## src/rtl/lfsr_pair_source.sv

```systemverilog
// Burst stimulus source: one 16-bit Galois LFSR split into two 8-bit operands,
// presented over valid/ready for NUM_WORDS transfers, then parked in DONE.
module lfsr_pair_source #(
    parameter logic [15:0] SEED      = 16'hACE1,
    parameter int          NUM_WORDS = 8,
    parameter logic [15:0] TAPS      = 16'hB400
) (
    input  logic       clk,
    input  logic       rst_n,
    input  logic       start,
    input  logic       out_ready,
    output logic       out_valid,
    output logic [7:0] out_a,
    output logic [7:0] out_b,
    output logic [7:0] word_count,
    output logic       busy,
    output logic       done
);

    // An all-zero LFSR locks up, so a zero seed falls back to the default.
    localparam logic [15:0] SEED_EFF  = (SEED == 16'h0000) ? 16'hACE1 : SEED;
    localparam logic [7:0]  LAST_WORD = 8'(NUM_WORDS);

    typedef enum logic [1:0] {
        IDLE = 2'd0,
        RUN  = 2'd1,
        DONE = 2'd2
    } state_t;

    state_t      state, state_nx;
    logic [15:0] lfsr, lfsr_nx, lfsr_step;
    logic [7:0]  cnt, cnt_nx, cnt_inc;
    logic        xfer;

    // Handshake: a pair moves on every rising edge where out_valid && out_ready;
    // while out_valid is high and out_ready low, out_a/out_b/word_count hold.
    assign xfer      = (state == RUN) && out_ready;
    assign lfsr_step = {1'b0, lfsr[15:1]} ^ (lfsr[0] ? TAPS : 16'h0000);
    assign cnt_inc   = cnt + 8'd1;

    always_comb begin
        state_nx = state;
        lfsr_nx  = lfsr;
        cnt_nx   = cnt;
        case (state)
            IDLE: begin
                if (start) begin
                    state_nx = RUN;
                    lfsr_nx  = SEED_EFF;
                    cnt_nx   = 8'd0;
                end
            end
            RUN: begin
                if (xfer) begin
                    lfsr_nx = lfsr_step;
                    cnt_nx  = cnt_inc;
                    if (cnt_inc == LAST_WORD) begin
                        state_nx = DONE;
                    end
                end
            end
            DONE: begin
                // Restart replays the identical sequence from the seed.
                if (start) begin
                    state_nx = RUN;
                    lfsr_nx  = SEED_EFF;
                    cnt_nx   = 8'd0;
                end
            end
            default: begin
                state_nx = IDLE;
                lfsr_nx  = SEED_EFF;
                cnt_nx   = 8'd0;
            end
        endcase
    end

    always_ff @(posedge clk or negedge rst_n) begin
        if (!rst_n) begin
            state <= IDLE;
            lfsr  <= SEED_EFF;
            cnt   <= 8'd0;
        end else begin
            state <= state_nx;
            lfsr  <= lfsr_nx;
            cnt   <= cnt_nx;
        end
    end

    assign out_valid  = (state == RUN);
    assign busy       = (state == RUN);
    assign done       = (state == DONE);
    assign out_a      = lfsr[15:8];
    assign out_b      = lfsr[7:0];
    assign word_count = cnt;

endmodule

```

## config.mk

```make
export PLATFORM = asap7
export DESIGN_NAME = lfsr_pair_source
export DESIGN_NICKNAME = d
export VERILOG_FILES = /design/src/rtl/lfsr_pair_source.sv
export SDC_FILE = /design/constraint.sdc
export NUM_CORES = 1
export LEC_CHECK = 0
export ABC_CLOCK_PERIOD_IN_PS = 600
export BUFFER_PORTS_ARGS = -buffer_cell BUFx4_ASAP7_75t_R
export CAP_MARGIN = 20
export CORE_MARGIN = 1.5
export CORE_UTILIZATION = 35
export CORNER = TC
export DETAILED_ROUTE_END_ITERATION = 12
export PLACE_DENSITY = 0.59
export SETUP_SLACK_MARGIN = 2.0
export SLEW_MARGIN = 15
export SYNTH_ARGS = -nofsm -noshare
export SYNTH_HDL_FRONTEND = slang
export SYNTH_SLANG_ARGS = --single-unit
```

## constraint.sdc

```tcl
# times in ps, capacitances in fF
create_clock -name clk -period 600 [get_ports clk]
set_input_delay 120 -clock clk [delete_from_list [all_inputs] [get_ports clk]]
set_output_delay 120 -clock clk [all_outputs]
set_load 10 [all_outputs]
```

==> metrics.csv, run 1 <==
metric,value,unit
antenna cells,0,
leading area contributor after synthesis,DFFASRHQNx1,
Power Density,12700,mW/mm2
post-route minimum period,374,ps
post-CTS resize count,0,
sequential fraction of the synthesis area,51.5,%
All-Layer GR Usage,4.47,%
synthesis-to-finish area growth,28.2,%
Std-Cell Rows,26,
CTS Sinks,26,
CP peak stage delay,88,ps
I/O pin total,31,
Clk pwr share,8.3,%
post-route setup TNS,0,ps
die footprint,108,um2
Fill cells,289,
outcome,"finished, final reports clean",
dominant synthesized flop cell,DFFASRHQNx1,
wl on M2,154,um
initial drt markers,22,
global-route wire length before repair,627,um
"Avg Cell Area, Syn",0.151,um2
internal reg-to-reg setup slack,266,ps
Crit-path slowest cell,DFFASRHQNx1,
CP top delay family,flip-flops,
CTS tree,done,
Required @ worst endpoint,480,ps
layout cell share with drive strength beyond 1,29.8,%
H-Tree Depth,1,
CP Max Fanout,15,
Bufs and invs on worst path,2,
crit path cell chain,"INVx2, AND2x2, BUFx4",
grt ovf,0,
Hold Worst Slack,55.4,ps
# Max-Cap Violations,0,
largest net degree at the start of global routing,27,
Reg power frac,31.0,%
clock tree buffer depth,2,
final WL,388,um
root buf cell,BUFx2,
Worst EP arrival,254,ps
die height,10.4,um
Setup crit end kind,output port,
M3 WL,197,um
mapped cell area,19.1,um2
period utilization,62.3,%
r2r startpoint,state[0]$_DFFE_PN0P_,
Logic pwr share,60.7,%
crit start category,register,
Max VDD drop,0.00183,V
reg2reg end,word_count[2]$_DFFE_PN0P_,
cell count of the worst hold path,1,
Clock Latency Late Sink,51,ps
CP Class,register to output port,
Internal Power,152,uW
Setup Buffers After CTS,0,
largest cells by area after synthesis,"DFFASRHQNx1 (52%), INVx1 (6.4%), AO32x1 (5.5%), AOI22x1 (5.3%), AND2x2 (3.7%)",
via count,1384,
number of I/O port buffers,30,
fmax,2.68,GHz
First-pass DRT Iterations,2,
Vias/cell,6.02,
HPWL after detailed placement,288,um
asr flop ratio synth,100,%
# setup viols final,0,
core area,51.6,um2
Avg WL per Cell,1.69,um
starting density of the core,37.1,%
skew final,6.29,ps
Synth Warn #,1,
R2R depth,4,
Pins Over Slew Limit,0,
M4 WL,28,um
switching power,160,uW
Post-CTS Hold Buffers,0,
top post-synthesis cells by count,"INVx1 (28), DFFASRHQNx1 (26), AO32x1 (9), AND2x2 (8)",
Leakage,0.0166,uW
"flops & latches, synth",26,
routability cong.,0.503,
Final ANT Viol Nets,0,
Inst Count DP,226,
Worst slew margin,43.3,%
Final Util,47.6,%
Sw Ratio,51.2,%
CTS Buf Count,3,
Layout Cells excl Fill,230,
post-synthesis cell count,127,
"Hold Vio Cnt, Final",0,
DRC,0,
Power Total,312,uW
Clock transition at path regs,45,ps
post-synth top area share,51.5,%
cell with the most instances after synthesis,INVx1,
nets,183,
Max Used Layer,M5,
Hold Path Sink,lfsr[10]$_DFFE_PN1P_,
Die X,10.4,um
RSZ-0062 raised after global routing,no,
vias in the first global route,1314,
Hold Crit Class,register to register,
library cells used by synthesis,29,
Tightest Pin Transition,182,ps
Worst Min Path Start,lfsr[10]$_DFFE_PN1P_,
[metrics by stage]
stage	area, um2	setup WS (ps)
after global routing	24.5	217
after floorplan	20.2	264
after detailed placement	24.1	244
after global placement	24.1	248
final	24.5	226
after CTS	24.5	227
[placed cells by master (no fill, tap or decap), drive strengths merged]
master	synthesis	layout
XNOR2	2	2
AO22	1	1
XOR2	1	1
OR5	1	1
AOI21	1	1
TIEHI	1	26
OAI21	4	4
AND3	3	3
AO221	2	2
NOR3	1	1
OA21	3	3
AOI22	7	7
INV	29	29
DFFASRHQN	26	26
AO21	4	4
AND4	1	1
AND2	8	8
OR3	7	7
OR2	2	2
AO32	9	9
NOR2	2	2
BUF	8	34
AOI211	1	1
AND5	1	1
OA31	2	2
[layer usage]
metal	track usage, %	vias up
M7	0	-
M6	0	0
M5	1.06	0
M4	1.80	19
M3	9.09	67
M2	9.67	794
M1	-	504
[power groups by stage]
stage               logic, uW  clock network [uW]  registers [uW]
finish                    190                26.0            96.7
global route              196                27.6            98.4
CTS                       191                26.4            96.9
detailed placement        191                   0            98.9
global placement          190                   0            98.5
floorplan                 152                   0            93.3
[cells by family (layout without fill, tap and decap cells)]
logic type | Yosys count | count (layout) | share of synthesized area, %
AO/OA/AOI/OAI | 34 | 34 | 22.7
flip-flops | 26 | 26 | 51.5
AND/OR/NAND/NOR | 26 | 26 | 12.8
buffers and inverters | 37 | 63 | 10.2
XOR/XNOR | 3 | 3 | 2.52
other | 1 | 26 | 0.229
[state kept, by name, summed over array words and instances (netlist names)]
name	flops
lfsr	16
word_count	8
state	2
[how the worst max path moves through the flow]
stage | startpoint | to | slack, ps | cells past startpoint
2_1_floorplan | state[0]$_DFFE_PN0P_ | out_valid | 264 | 4
3_3_place_gp | start | word_count[2]$_DFFE_PN0P_ | 248 | 5
3_5_place_dp | start | word_count[2]$_DFFE_PN0P_ | 244 | 5
4_1_cts | state[0]$_DFFE_PN0P_ | busy | 227 | 3
5_1_grt | state[0]$_DFFE_PN0P_ | busy | 217 | 3
6_report | state[0]$_DFFE_PN0P_ | busy | 226 | 3
[layout make-up]
type | count | area (um2) | area share, %
Sequential cell | 26 | 9.86 | 40.2
Multi-Input combinational cell | 63 | 7.28 | 29.7
Timing Repair Buffer | 30 | 3.06 | 12.5
Tap cell | 52 | 1.52 | 6.18
Inverter | 29 | 1.28 | 5.23
Tie cell | 26 | 1.14 | 4.64
Clock buffer | 4 | 0.394 | 1.61
Power figures use the tool's default switching activity.
==> run 2: changes to the inputs <==
--- a/config.mk
+++ b/config.mk
@@ -5,14 +5,15 @@
 export SDC_FILE = /design/constraint.sdc
 export NUM_CORES = 1
 export LEC_CHECK = 0
-export ABC_CLOCK_PERIOD_IN_PS = 600
+export ABC_AREA = 1
+export ABC_CLOCK_PERIOD_IN_PS = 370
 export BUFFER_PORTS_ARGS = -buffer_cell BUFx4_ASAP7_75t_R
 export CAP_MARGIN = 20
 export CORE_MARGIN = 1.5
 export CORE_UTILIZATION = 35
 export CORNER = TC
 export DETAILED_ROUTE_END_ITERATION = 12
-export PLACE_DENSITY = 0.59
+export PLACE_DENSITY = 0.58
 export SETUP_SLACK_MARGIN = 2.0
 export SLEW_MARGIN = 15
 export SYNTH_ARGS = -nofsm -noshare
==> constraint.sdc (replaced) <==
# times in ps, capacitances in fF
create_clock -name clk -period 370 [get_ports clk]
set_input_delay 74 -clock clk [delete_from_list [all_inputs] [get_ports clk]]
set_output_delay 74 -clock clk [all_outputs]
set_load 10 [all_outputs]
==> run 2 against run 1 <==
Wire length fell by 1.5%; sequential share of layout area is 1.7 points lower; sequential power is 70% higher; critical endpoint is now out_valid; highest routed layer unchanged; largest power group unchanged.
==> metrics.csv, run 2 <==
metric,value,unit,change
# setup viols final,0,,unchanged
CTS tree,done,,
Clock Latency Late Sink,51,ps,about the same
CP Class,register to output port,,
most frequent cells in the layout,"BUFx4 (30), INVx1 (29), DFFASRHQNx1 (26), TIEHIx1 (26), NAND2x1 (8)",,
crit start category,register,,
cell with the most instances after synthesis,INVx1,,
antenna cells,0,,unchanged
via count,1374,,-0.72%
starting density of the core,36.6,%,-0.52 points
layout cell share with drive strength beyond 1,31.6,%,+1.8 points
"Hold Vio Cnt, Final",0,,unchanged
All-Layer GR Usage,4.25,%,-0.22 points
grt ovf,0,,unchanged
Avg WL per Cell,1.57,um,-7.2%
Synth Warn #,1,,unchanged
synthesis-to-finish area growth,27.0,%,
Pins Over Slew Limit,0,,unchanged
vias in the first global route,1319,,+0.38%
CP peak stage delay,92,ps,+4 ps
HPWL after detailed placement,298,um,+3.5%
die height,10.6,um,+1.9%
CTS Sinks,26,,unchanged
global-route wire length before repair,621,um,-0.96%
fmax,3.41,GHz,
Power Total,540,uW,+73%
post-synth top area share,48.9,%,-2.6 points
root buf cell,BUFx2,,
Required @ worst endpoint,296,ps,-184 ps
Die X,10.6,um,+1.9%
r2r startpoint,state[1]$_DFFE_PN0P_,,
Post-CTS Hold Buffers,0,,unchanged
R2R depth,6,,+2
max reg flops,16,,unchanged
crit path cell chain,"INVx3, NOR2x2, BUFx4",,
post-route setup TNS,0,ps,unchanged
library cells used by synthesis,27,,-6.9%
Std-Cell Rows,27,,+3.8%
core area,55.1,um2,+6.9%
Worst slew margin,68.2,%,+25 points
post-CTS resize count,0,,unchanged
Worst EP arrival,220,ps,-34 ps
number of I/O port buffers,30,,unchanged
internal reg-to-reg setup slack,99,ps,-167 ps
most flop-heavy register,lfsr,,
top post-synthesis cells by count,"INVx1 (29), DFFASRHQNx1 (26), NAND2x1 (8), AO22x1 (7), AOI22x1 (7)",,
RSZ-0062 raised after global routing,no,,
"commonest non-fill, non-tap cell in the layout",BUFx4,,
Leakage,0.0173,uW,+4.3%
outcome,"finished, final reports clean",,
I/O pin total,31,,unchanged
"flops & latches, synth",26,,unchanged
routability cong.,0.504,,+0.28%
sequential fraction of the synthesis area,48.9,%,-2.6 points
Vias/cell,5.63,,-6.4%
"Avg Cell Area, Syn",0.147,um2,-2.3%
period utilization,79.4,%,
# Max-Cap Violations,0,,unchanged
Max VDD drop,0.00318,V,+73%
post-route minimum period,294,ps,
First-pass DRT Iterations,2,,unchanged
largest cells by area after synthesis,"DFFASRHQNx1 (49%), INVx1 (6.3%), AOI22x1 (5.1%), AO22x1 (4.6%), NAND2x1 (3.5%)",,
Setup Buffers After CTS,0,,unchanged
Hold Crit Class,input port to async pin,,
skew final,4.85,ps,-1.44 ps
post-synthesis cell count,137,,+7.9%
dominant synthesized flop cell,DFFASRHQNx1,,
Power Density,21100,mW/mm2,+66%
Crit-path slowest cell,DFFASRHQNx1,,
nets,195,,+6.6%
leading area contributor after synthesis,DFFASRHQNx1,,
CP Max Fanout,5,,-10
H-Tree Depth,1,,unchanged
die footprint,112,um2,+3.8%
Setup crit end kind,output port,,
asr flop ratio synth,100,%,unchanged
Fill cells,294,,+1.7%
Tightest Pin Transition,102,ps,-79.8 ps
final WL,382,um,-1.5%
largest net degree at the start of global routing,27,,unchanged
Clock transition at path regs,46,ps,about the same
reg2reg end,word_count[4]$_DFFE_PN0P_,,
Final ANT Viol Nets,0,,unchanged
DRC,0,,unchanged
mapped cell area,20.2,um2,+5.4%
initial drt markers,48,,+120%
clock tree buffer depth,2,,unchanged
CTS Buf Count,3,,unchanged
## run 2: changes by cell type after synthesis, sizes merged, moves of 4 or more
cell | before | now
OR3 | 7 | 1
INV | 29 | 34
AND2 | 8 | 4
AO32 | 9 | 3
NAND2 | 0 | 10
AO22 | 1 | 10
NOR2 | 2 | 9
## run 2: worst max-delay path by stage
stage                               from                   endpoint  slack [ps]
finish              state[1]$_DFFE_PN0P_                  out_valid          76
global route        state[1]$_DFFE_PN0P_                  out_valid          69
CTS                 state[1]$_DFFE_PN0P_                  out_valid          74
detailed placement  state[1]$_DFFE_PN0P_  word_count[4]$_DFFE_PN0P_         103
global placement    state[1]$_DFFE_PN0P_  word_count[4]$_DFFE_PN0P_         109
floorplan           state[1]$_DFFE_PN0P_                  out_valid         123
## run 2: layout make-up
type,count,area [um2],share of cell area [%]
flip-flops and latches,26,9.86,38.5
multi-input cells,69,8.00,31.3
repair buffers,31,3.15,12.3
inverters,34,1.59,6.21
well taps,54,1.57,6.15
tie cells,26,1.14,4.44
clock buffers,3,0.219,0.854
clock inverters,1,0.0729,0.285
## run 2: power by group
part           internal [uW]  leakage, uW  total [uW]  switching (uW)
sequential               126      0.00445         164            37.7
combinational            119       0.0125         341             222
clock                   9.64     0.000281        35.5            25.9
## run 2: critical path, delay by kind of cell, from the launching register on
| family | cells | cell delay, ps |
|---|---|---|
| buffers and inverters | 2 | 60 |
| DFF | 1 | 92 |
| and+or+nand+nor | 1 | 16 |
## run 2: cell families (layout without fill, tap and decap cells)
| group | after synthesis | in the layout | share of synthesized area (%) |
|---|---|---|---|
| buffers and inverters | 41 | 69 | 11.2 |
| AO/OA/AOI/OAI | 38 | 38 | 23.0 |
| flip-flops | 26 | 26 | 48.9 |
| XOR/XNOR | 3 | 3 | 2.39 |
| other | 1 | 26 | 0.217 |
| AND/OR/NAND/NOR | 28 | 28 | 14.3 |
## run 2: through the flow
stage | instances | util [%] | cell area [um2] | worst slack [ps] | hold WS, ps
finish | 244 | 46.5 | 25.6 | 76.4 | 23.1
global placement | 240 | 45.9 | 25.3 | 109 | 57.7
floorplan | 162 | - | 21.3 | 123 | 47.3
CTS | 244 | 46.5 | 25.6 | 74.4 | 24.3
global route | 244 | 46.5 | 25.6 | 68.8 | 20.5
detailed placement | 240 | 45.9 | 25.3 | 103 | 57.5
## run 2: metal layers
metal  part of all wire, %  wire (um)  global-route usage (%)
M5                     1.8          7                   0.969
M4                     9.4         36                    2.02
M3                      48        182                    8.22
M2                      41        155                    9.44
M7                       0          0                       0
M6                       0          0                       0
